File: src/rtl/uart_tx_stream.sv
// Streaming UART transmitter: valid/ready input buffer, runtime baud divisor, per-frame
// length/parity/stop selection. Define UART_TX_FIFO_EN for a FIFO buffer with fifo_level.
module uart_tx_stream #(
  parameter int unsigned DATA_W     = 8,
  parameter int unsigned FIFO_DEPTH = 8
) (
  input  logic              clock,
  input  logic              rst,
  input  logic [15:0]       baud_div,
  input  logic [3:0]        data_len,
  input  logic [1:0]        parity_type,
  input  logic              stop_bits,
  input  logic [DATA_W-1:0] in_data,
  input  logic              in_valid,
  output logic              in_ready,
  output logic              data_out,
  output logic              parity_out,
  output logic              tx_active,
  output logic              tx_done
`ifdef UART_TX_FIFO_EN
  ,
  output logic [$clog2(FIFO_DEPTH):0] fifo_level
`endif
);

  if (DATA_W < 5 || DATA_W > 9 || FIFO_DEPTH < 2 || (FIFO_DEPTH & (FIFO_DEPTH - 1)) != 0)
  begin : g_param_check
    $error("uart_tx_stream: illegal DATA_W or FIFO_DEPTH");
  end

  localparam logic [3:0] MaxLen = 4'(DATA_W);

  typedef enum logic [2:0] {StIdle, StStart, StData, StParity, StStop} state_e;

  logic              push, pop, buf_empty;
  logic [DATA_W-1:0] buf_data;

  assign push = in_valid && in_ready;

`ifdef UART_TX_FIFO_EN
  localparam int unsigned PtrW = $clog2(FIFO_DEPTH);
  localparam int unsigned LvlW = PtrW + 1;

  logic [DATA_W-1:0] mem_q [FIFO_DEPTH];
  logic [PtrW-1:0]   wr_ptr_q, rd_ptr_q;
  logic [LvlW-1:0]   count_q;

  always_ff @(posedge clock or posedge rst) begin
    if (rst) begin
      wr_ptr_q <= '0;
      rd_ptr_q <= '0;
      count_q  <= '0;
    end else begin
      if (push) wr_ptr_q <= wr_ptr_q + PtrW'(1);
      if (pop)  rd_ptr_q <= rd_ptr_q + PtrW'(1);
      if (push && !pop)      count_q <= count_q + LvlW'(1);
      else if (pop && !push) count_q <= count_q - LvlW'(1);
    end
  end

  always_ff @(posedge clock) begin
    if (push) mem_q[wr_ptr_q] <= in_data;
  end

  assign in_ready   = (count_q != LvlW'(FIFO_DEPTH));
  assign buf_empty  = (count_q == '0);
  assign buf_data   = mem_q[rd_ptr_q];
  assign fifo_level = count_q;
`else
  logic              hold_valid_q;
  logic [DATA_W-1:0] hold_data_q;

  always_ff @(posedge clock or posedge rst) begin
    if (rst) begin
      hold_valid_q <= 1'b0;
      hold_data_q  <= '0;
    end else begin
      hold_valid_q <= (hold_valid_q && !pop) || push;
      if (push) hold_data_q <= in_data;
    end
  end

  assign in_ready  = !hold_valid_q;
  assign buf_empty = !hold_valid_q;
  assign buf_data  = hold_data_q;
`endif

  state_e            state_q, state_d;
  logic [15:0]       timer_q, timer_d, div_q, div_d;
  logic [3:0]        bit_cnt_q, bit_cnt_d, len_q, len_d, len_c;
  logic [DATA_W-1:0] shift_q, shift_d;
  logic              par_en_q, par_en_d, par_q, par_d, stop2_q, stop2_d;
  logic              stop_cnt_q, stop_cnt_d, done, load, par_calc, bit_end, last_bit;

  always_comb begin
    if (data_len < 4'd5)         len_c = 4'd5;
    else if (data_len > MaxLen)  len_c = MaxLen;
    else                         len_c = data_len;
  end

  // Parity covers only the bits that will actually be shifted out.
  always_comb begin
    par_calc = 1'b0;
    for (int i = 0; i < DATA_W; i++) begin
      if (i < int'(len_c)) par_calc = par_calc ^ buf_data[i];
    end
  end

  assign bit_end  = (timer_q == '0);
  assign last_bit = (bit_cnt_q == len_q - 4'd1);

  always_comb begin
    state_d    = state_q;
    timer_d    = timer_q;
    div_d      = div_q;
    bit_cnt_d  = bit_cnt_q;
    len_d      = len_q;
    shift_d    = shift_q;
    par_en_d   = par_en_q;
    par_d      = par_q;
    stop2_d    = stop2_q;
    stop_cnt_d = stop_cnt_q;
    done       = 1'b0;
    load       = 1'b0;
    pop        = 1'b0;
    if (state_q != StIdle && !bit_end) timer_d = timer_q - 16'd1;
    case (state_q)
      StIdle: load = !buf_empty;
      StStart: begin
        if (bit_end) begin
          state_d = StData;
          timer_d = div_q;
        end
      end
      StData: begin
        if (bit_end) begin
          timer_d   = div_q;
          shift_d   = shift_q >> 1;
          bit_cnt_d = bit_cnt_q + 4'd1;
          if (last_bit) state_d = par_en_q ? StParity : StStop;
        end
      end
      StParity: begin
        if (bit_end) begin
          state_d = StStop;
          timer_d = div_q;
        end
      end
      StStop: begin
        if (bit_end) begin
          if (stop2_q && !stop_cnt_q) begin
            stop_cnt_d = 1'b1;
            timer_d    = div_q;
          end else begin
            done    = 1'b1;
            state_d = StIdle;
            load    = !buf_empty;
          end
        end
      end
      default: state_d = StIdle;
    endcase
    // A pop from IDLE or from the end of STOP starts the next frame on this edge.
    if (load) begin
      pop        = 1'b1;
      state_d    = StStart;
      timer_d    = baud_div;
      div_d      = baud_div;
      len_d      = len_c;
      shift_d    = buf_data;
      bit_cnt_d  = 4'd0;
      stop2_d    = stop_bits;
      stop_cnt_d = 1'b0;
      par_en_d   = (parity_type == 2'b01) || (parity_type == 2'b10);
      par_d      = (parity_type == 2'b01) ? !par_calc :
                   (parity_type == 2'b10) ? par_calc : 1'b0;
    end
  end

  always_ff @(posedge clock or posedge rst) begin
    if (rst) begin
      state_q    <= StIdle;
      timer_q    <= '0;
      div_q      <= '0;
      bit_cnt_q  <= '0;
      len_q      <= 4'd5;
      shift_q    <= '0;
      par_en_q   <= 1'b0;
      par_q      <= 1'b0;
      stop2_q    <= 1'b0;
      stop_cnt_q <= 1'b0;
      tx_done    <= 1'b0;
    end else begin
      state_q    <= state_d;
      timer_q    <= timer_d;
      div_q      <= div_d;
      bit_cnt_q  <= bit_cnt_d;
      len_q      <= len_d;
      shift_q    <= shift_d;
      par_en_q   <= par_en_d;
      par_q      <= par_d;
      stop2_q    <= stop2_d;
      stop_cnt_q <= stop_cnt_d;
      tx_done    <= done;
    end
  end

  // Line decoded from state so reset forces it high without waiting for a clock.
  always_comb begin
    data_out = 1'b1;
    case (state_q)
      StStart:  data_out = 1'b0;
      StData:   data_out = shift_q[0];
      StParity: data_out = par_q;
      default:  data_out = 1'b1;
    endcase
  end

  assign parity_out = par_q;
  assign tx_active  = (state_q != StIdle);

endmodule

File: config.mk
export PLATFORM = ihp-sg13g2
export DESIGN_NAME = uart_tx_stream
export DESIGN_NICKNAME = d
export VERILOG_FILES = /design/src/rtl/uart_tx_stream.sv
export SDC_FILE = /design/constraint.sdc
export NUM_CORES = 1
export LEC_CHECK = 0
export ABC_AREA = 1
export BUFFER_PORTS_ARGS = -buffer_cell sg13g2_buf_2
export CORE_MARGIN = 24
export CORE_UTILIZATION = 58
export DETAILED_ROUTE_END_ITERATION = 8
export PLACE_DENSITY = 0.78
export SYNTH_ARGS = -nofsm -noshare
export SYNTH_HDL_FRONTEND = slang
export SYNTH_SLANG_ARGS = --single-unit
File: constraint.sdc
create_clock -name clock -period 2 [get_ports clock]
set_input_delay 0.5 -clock clock [delete_from_list [all_inputs] [get_ports clock]]
set_output_delay 0.5 -clock clock [all_outputs]
set_load 0.005 [all_outputs]
**Word-level counts from Yosys, hierarchy flattened**

Cells that the tools add are included.

- Bitwise operators: 7
- Equality and inequality tests: 14
- $lt $le $gt $ge: 10
- Reduce and logical (&&, ||, !) cells: 22
- Add/sub/neg operators: 3
- Mux-type cells: 45

Operator list:

| operator | number |
|---|---|
| two-way mux 16 bit | 5 |
| one-hot mux 16 bit (2 select lines) | 1 |
| two-way mux 3 bit | 8 |
| two-way mux 8 bit | 3 |
| two-way mux 1 bit | 20 |
| two-way mux 4 bit | 5 |
| inequality test 3 bit, second input constant | 6 |
| zero test 16 bit | 1 |
| less-than comparator 3 x 4 -> 1 bit, first input constant | 4 |
| subtractor 16 x 1 -> 16 bit, second input constant | 1 |
| one-hot mux 3 bit (5 select lines) | 1 |
| less-than comparator 1 x 4 -> 1 bit, first input constant | 2 |
| less-than comparator 2 x 4 -> 1 bit, first input constant | 2 |
| nonzero test 2 bit | 4 |
| AND reduction 7 bit | 1 |
| XOR 1 bit | 7 |
| equality test 3 x 2 -> 1 bit, second input constant | 2 |
| zero test 1 bit | 5 |
| adder 4 x 1 -> 4 bit, second input constant | 1 |
| equality test 4 bit | 1 |
| > comparator 4 bit, second input constant | 1 |
| logical AND 1 bit | 4 |
| less-than comparator 4 x 3 -> 1 bit, second input constant | 1 |
| subtractor 4 x 1 -> 4 bit, second input constant | 1 |
| other kinds (13) | 14 |

- Input port bits: 34
- Word-level logic and storage cells: 114
- Output and inout bits: 5
- Register bits after elaboration: 65

**Depth between registers and ports, before layout**

- Depth after elaboration: 21
- Gate-level depth with buffers: 13
- Depth with buffers taken out: 12

**Least setup slack after synthesis**

Ideal clock, no wire load.

- Path kind: flip-flop to flip-flop
- From: register timer_q[2]
- To: register len_q[1]
- Arrival: 1.191 ns
- Clock period less this slack: 1.317 ns
- Data required time: 1.874 ns
- Path buffers: 2
- Stages on the path, launching flop included: 14
- Library setup time: 0.126 ns
- Setup slack: 0.683 ns
- Cell sequence: dfrbpq_1 -> nor2_2 -> nand2_2 -> nor2_2 -> nand3_1 -> nor2_2 -> nand2_2 -> a21oi_2 -> nand2_2 -> buf_8 -> inv_16 -> buf_16 -> nand4_1 -> o21ai_1

- Longest elaborated chain between the ends: 3

Ends and longest elaborated chain:

| what | RTL line | text |
|---|---|---|
| start: declaration | 89 | `logic [15:0] timer_q, timer_d, div_q, div_d;` |
| start signal: assignment | 195 | `timer_q <= timer_d;` |
| zero test 16 bit | 109 | `assign bit_end = (timer_q == '0);` |
| two-way mux 1 bit | 150 | `if (bit_end) begin` |
| one-hot mux 1 bit (2 select lines) | 127 | `case (state_q)` |
| end signal: assignment | 198 | `len_q <= len_d;` |
| end: declaration | 90 | `logic [3:0] bit_cnt_q, bit_cnt_d, len_q, len_d, len_c;` |

Every way passes these cells.
A chain may end at the register's enable or synchronous reset.

**Worst setup path in the final report**

- From: register timer_q[12]
- To: register shift_q[5]

- Longest elaborated chain between the ends: 5
- Elaborated cells on any way between the ends: 7
- Classes of those cells: mux: 3; reduce/logical: 4

Ends and longest elaborated chain:

| what | RTL line | text |
|---|---|---|
| zero test 16 bit (*) | 109 |  |
| two-way mux 1 bit | 150 |  |
| one-hot mux 1 bit (2 select lines) | 127 |  |
| nonzero test 2 bit (no source line) | n/a |  |
| AND reduction 2 bit (no source line) | n/a |  |
| end signal: assignment | 199 | `shift_q <= shift_d;` |
| end: declaration | 91 | `logic [DATA_W-1:0] shift_q, shift_d;` |

Every way passes the cells marked *; elsewhere a longest branch is shown, timed or not.

==> impl_results.md <==
- Buffers on Ports: 38
- R2R depth: 12
- Post-DP HPWL: 7620 um
- Global Route Usage Sum: 6.37%
- Yosys reg bits: 65
- N_diodes: 0
- Post-synthesis compound-gate area fraction: 12.4%
- Setup tns final: 0 ps
- Max-Cap Viols: 0
- Net Sw Frac: 27.7%
- Clock period minus worst slack: 1760 ps
- Mapped cell area: 6000 um^2
- Worst Path Required: 2210 ps
- Slew Viols, Final: 0
- Leakage: 232 nW
- CTS H-tree depth: 4
- Clock Latency Late Sink: 330 ps
- Root Buffer: buf_4
- RR Endpoint: shift_q[5]
- Placer congestion estimate: 0.476
- Synthesis-to-finish area growth: 14.4%
- Violated checks: fanout limit
- RSZ-0062 raised after global routing: false
- Status: finished, violations left
- Max rail drop VDD: 5.82 mV
- Vias post-DR: 2,649
- Routed wire length: 9740 um
- Well Taps: 0
- WP buf/inv: 2
- Fraction of layout cells with a size suffix above 1: 15.4%
- Relative max-transition margin: 84.0%
- Most frequent cell after synthesis: nand2_1
- Vias per cell: 5.60
- Die X: 150 um
- DRC Markers: 0
- Nets: 494
- Hold Crit Class: reg2reg
- Grt ovf: 0
- CP Cell Sequence: nor2_1 > nand2_1 > nor2_2 > nand3_1 > nor2_2 > nand2_2 > a21oi_2 > nand2_2 > buf_1 > nand2_2 > buf_1 > o21ai_1
- Metal2 wire length: 5210 um
- Clock slew seen by the registers of the worst setup and hold paths: 30 ps
- Fmax: 570 MHz
- Crit end category: register
- Worst path most repeated cell: nand2_2
- ANT nets after route: 0
- Mux cell area share after synthesis: 2.42%
- FF-to-FF Start: timer_q[12]
- DRC violation total after the first TritonRoute iteration: 131
- Placed insts: 437
- Clock Tree Buf Depth: 2
- Flop pwr share: 53.4%
- Worst Path Arrival: 1970 ps
- Layout Skew: 7.39 ps
- Slowest cell on crit path: nand3_1
- Final Hold Viols: 0
- Drt wl/cell: 20.6 um
- Iteration count of the initial detailed-routing pass: 4
- Metal4 WL: 93 um
- Multi-input gate area: 2290 um^2
- Core Area: 9950 um^2
- Clk sinks: 65
- Post_cts resized: 0
- Largest net degree at the start of global routing: 17
- CTS tree: built
- WHS Path Cells: 2
- # Post-CTS Setup Buffers: 0
- Syn Nets: 414
- Synth area leader: dfrbpq_1
- Sw Pwr: 0.00145 W
- Power Density: 761 nW/um^2
- Finished Core Util: 69.0%
- Start point of the worst hold path: div_q[14]
- Cts hold-fix bufs: 0
- Row count: 26
- Cell class contributing the biggest share of worst-path delay: simple AND/OR/NAND/NOR gates
- Worst Setup Start Kind: register
- Storage cell area: 3180 um^2
- Ys Warns: 1
- Endpoints failing setup: 0
- XOR/XNOR Fraction of Synth Area: 3.63%
- DIE AREA: 22,400 um^2
- Vias in the first global route: 2,718
- DP Worst Slack: 167 ps
- Cell count after synthesis: 380
- Avg Cell Area, Syn: 15.8 um^2
- Largest family of logic cells by synthesized area: simple AND/OR/NAND/NOR gates
- Slew @ Worst Pin: 401 ps
- Starting Density: 60.3%
- Share of total power in the clock network: 19.4%
- Cell-internal power: 0.00378 W
- Period utilisation layout: 87.8%
- I/O pin count: 39
- Critical Path Fanout Max: 8
- Die H: 150 um
- Metal3 wire length: 4440 um
- Final worst setup slack: 245 ps
- Netlist cell types: 27
- Synth top area share: 53.0%
- Max-fanout violation count: 1
- Fin cells: 473
- Commonest cells in the netlist: nand2_1, dfrbpq_1, inv_1, o21ai_1, nor2_1
- CP Class: reg2reg
- Largest cells by area after synthesis: dfrbpq_1, nand2_1, o21ai_1
- Most used DFF post-synth: dfrbpq_1
- Initial antenna violation count: 0
- FILL cells: 506
- R2r setup slk: 240 ps
- CP peak stage delay: 190 ps
- Simple-gate portion of the synthesized area: 19.7%
- Worst hold path endpoint: div_q[14]
- First-pass GRT wire length: 16,000 um
- Register area share after synthesis: 53.0%
- CTS buffer count: 17
- Gate power share: 27.2%
==> power by group through the flow <==
stage / clock network, W / registers, W / logic, W
after global placement: 0 / 0.00279 / 0.00137
after global routing: 0.00109 / 0.00283 / 0.00162
final: 0.00101 / 0.00279 / 0.00142
after CTS: 0.00103 / 0.00279 / 0.00142
after detailed placement: 0 / 0.00281 / 0.00141
after floorplan: 0 / 0.00275 / 0.00121
==> flip-flops by register name, summed over array words and instances (netlist names) <==
name          count
parity_out        1
tx_done           1
stop2_q           1
timer_q          16
hold_valid_q      1
len_q             4
buf_data          8
stop_cnt_q        1
div_q            16
bit_cnt_q         4
shift_q           8
state_q           3
par_en_q          1
==> worst register-to-register path, delay by kind of cell (launching register included) <==
kind | cells | stage delay (ps)
and+or+nand+nor | 8 | 880
DFF | 1 | 180
buffers and inverters | 2 | 380
AOI/OAI and AO/OA | 2 | 190
==> area by class of cell <==
class	count	area share, %
sequential	65	46.4
clock buffer	17	5.71
timing repair buffer	71	8.56
multi-input combinational	249	33.3
clock inverter	15	1.19
inverter	56	4.86
==> logic make-up (layout without fill, tap and decap cells) <==
logic type | after synthesis | after routing
buf+inv | 66 | 159
xor+xnor | 15 | 15
simple gates | 147 | 147
flops | 65 | 65
mux | 8 | 8
compound gates | 79 | 79
==> how the worst max path moves through the flow <==
stage | end | startpoint | cells past startpoint
4_1_cts | shift_q[5] | timer_q[13] | 12
3_3_place_gp | shift_q[3] | timer_q[12] | 12
2_1_floorplan | bit_cnt_q[0] | rst | 1
3_5_place_dp | shift_q[5] | timer_q[13] | 12
5_1_grt | shift_q[5] | timer_q[13] | 12
6_report | shift_q[5] | timer_q[12] | 12
==> stage by stage <==
| step | hold slack [ps] | cell area (um^2) | total power, W |
|---|---|---|---|
| 6_report | 291 | 6870 | 0.00522 |
| 5_1_grt | 307 | 6870 | 0.00555 |
| 4_1_cts | 294 | 6840 | 0.00525 |
| 3_5_place_dp | 285 | 6360 | 0.00422 |
| 3_3_place_gp | 278 | 6360 | 0.00416 |
| 2_1_floorplan | 268 | 6000 | 0.00396 |
==> cell usage in the layout (no fill, tap or decap), types with 2 or more instances in the layout <==
master	n
nor2_2	7
buf_1	31
nor2b_1	4
nor3_1	3
nand2b_1	2
nor2_1	20
inv_1	70
a21o_1	2
nand3_1	19
nand4_1	2
o21ai_1	53
nand2_2	7
a22oi_1	7
dfrbpq_1	65
xnor2_1	12
mux2_1	8
buf_8	16
xor2_1	3
nand2_1	81
buf_2	40
a21oi_1	16
==> routing by layer <==
layer / global-route usage (%) / share of wire [%] / up-vias
Metal4: 0 / 0.95 / 0
Metal5: 0 / 0 / -
Metal2: 15.8 / 54 / 1176
Metal1: - / - / 1447
Metal3: 10.3 / 46 / 26
No activity file was read; power rests on OpenSTA's default activity.
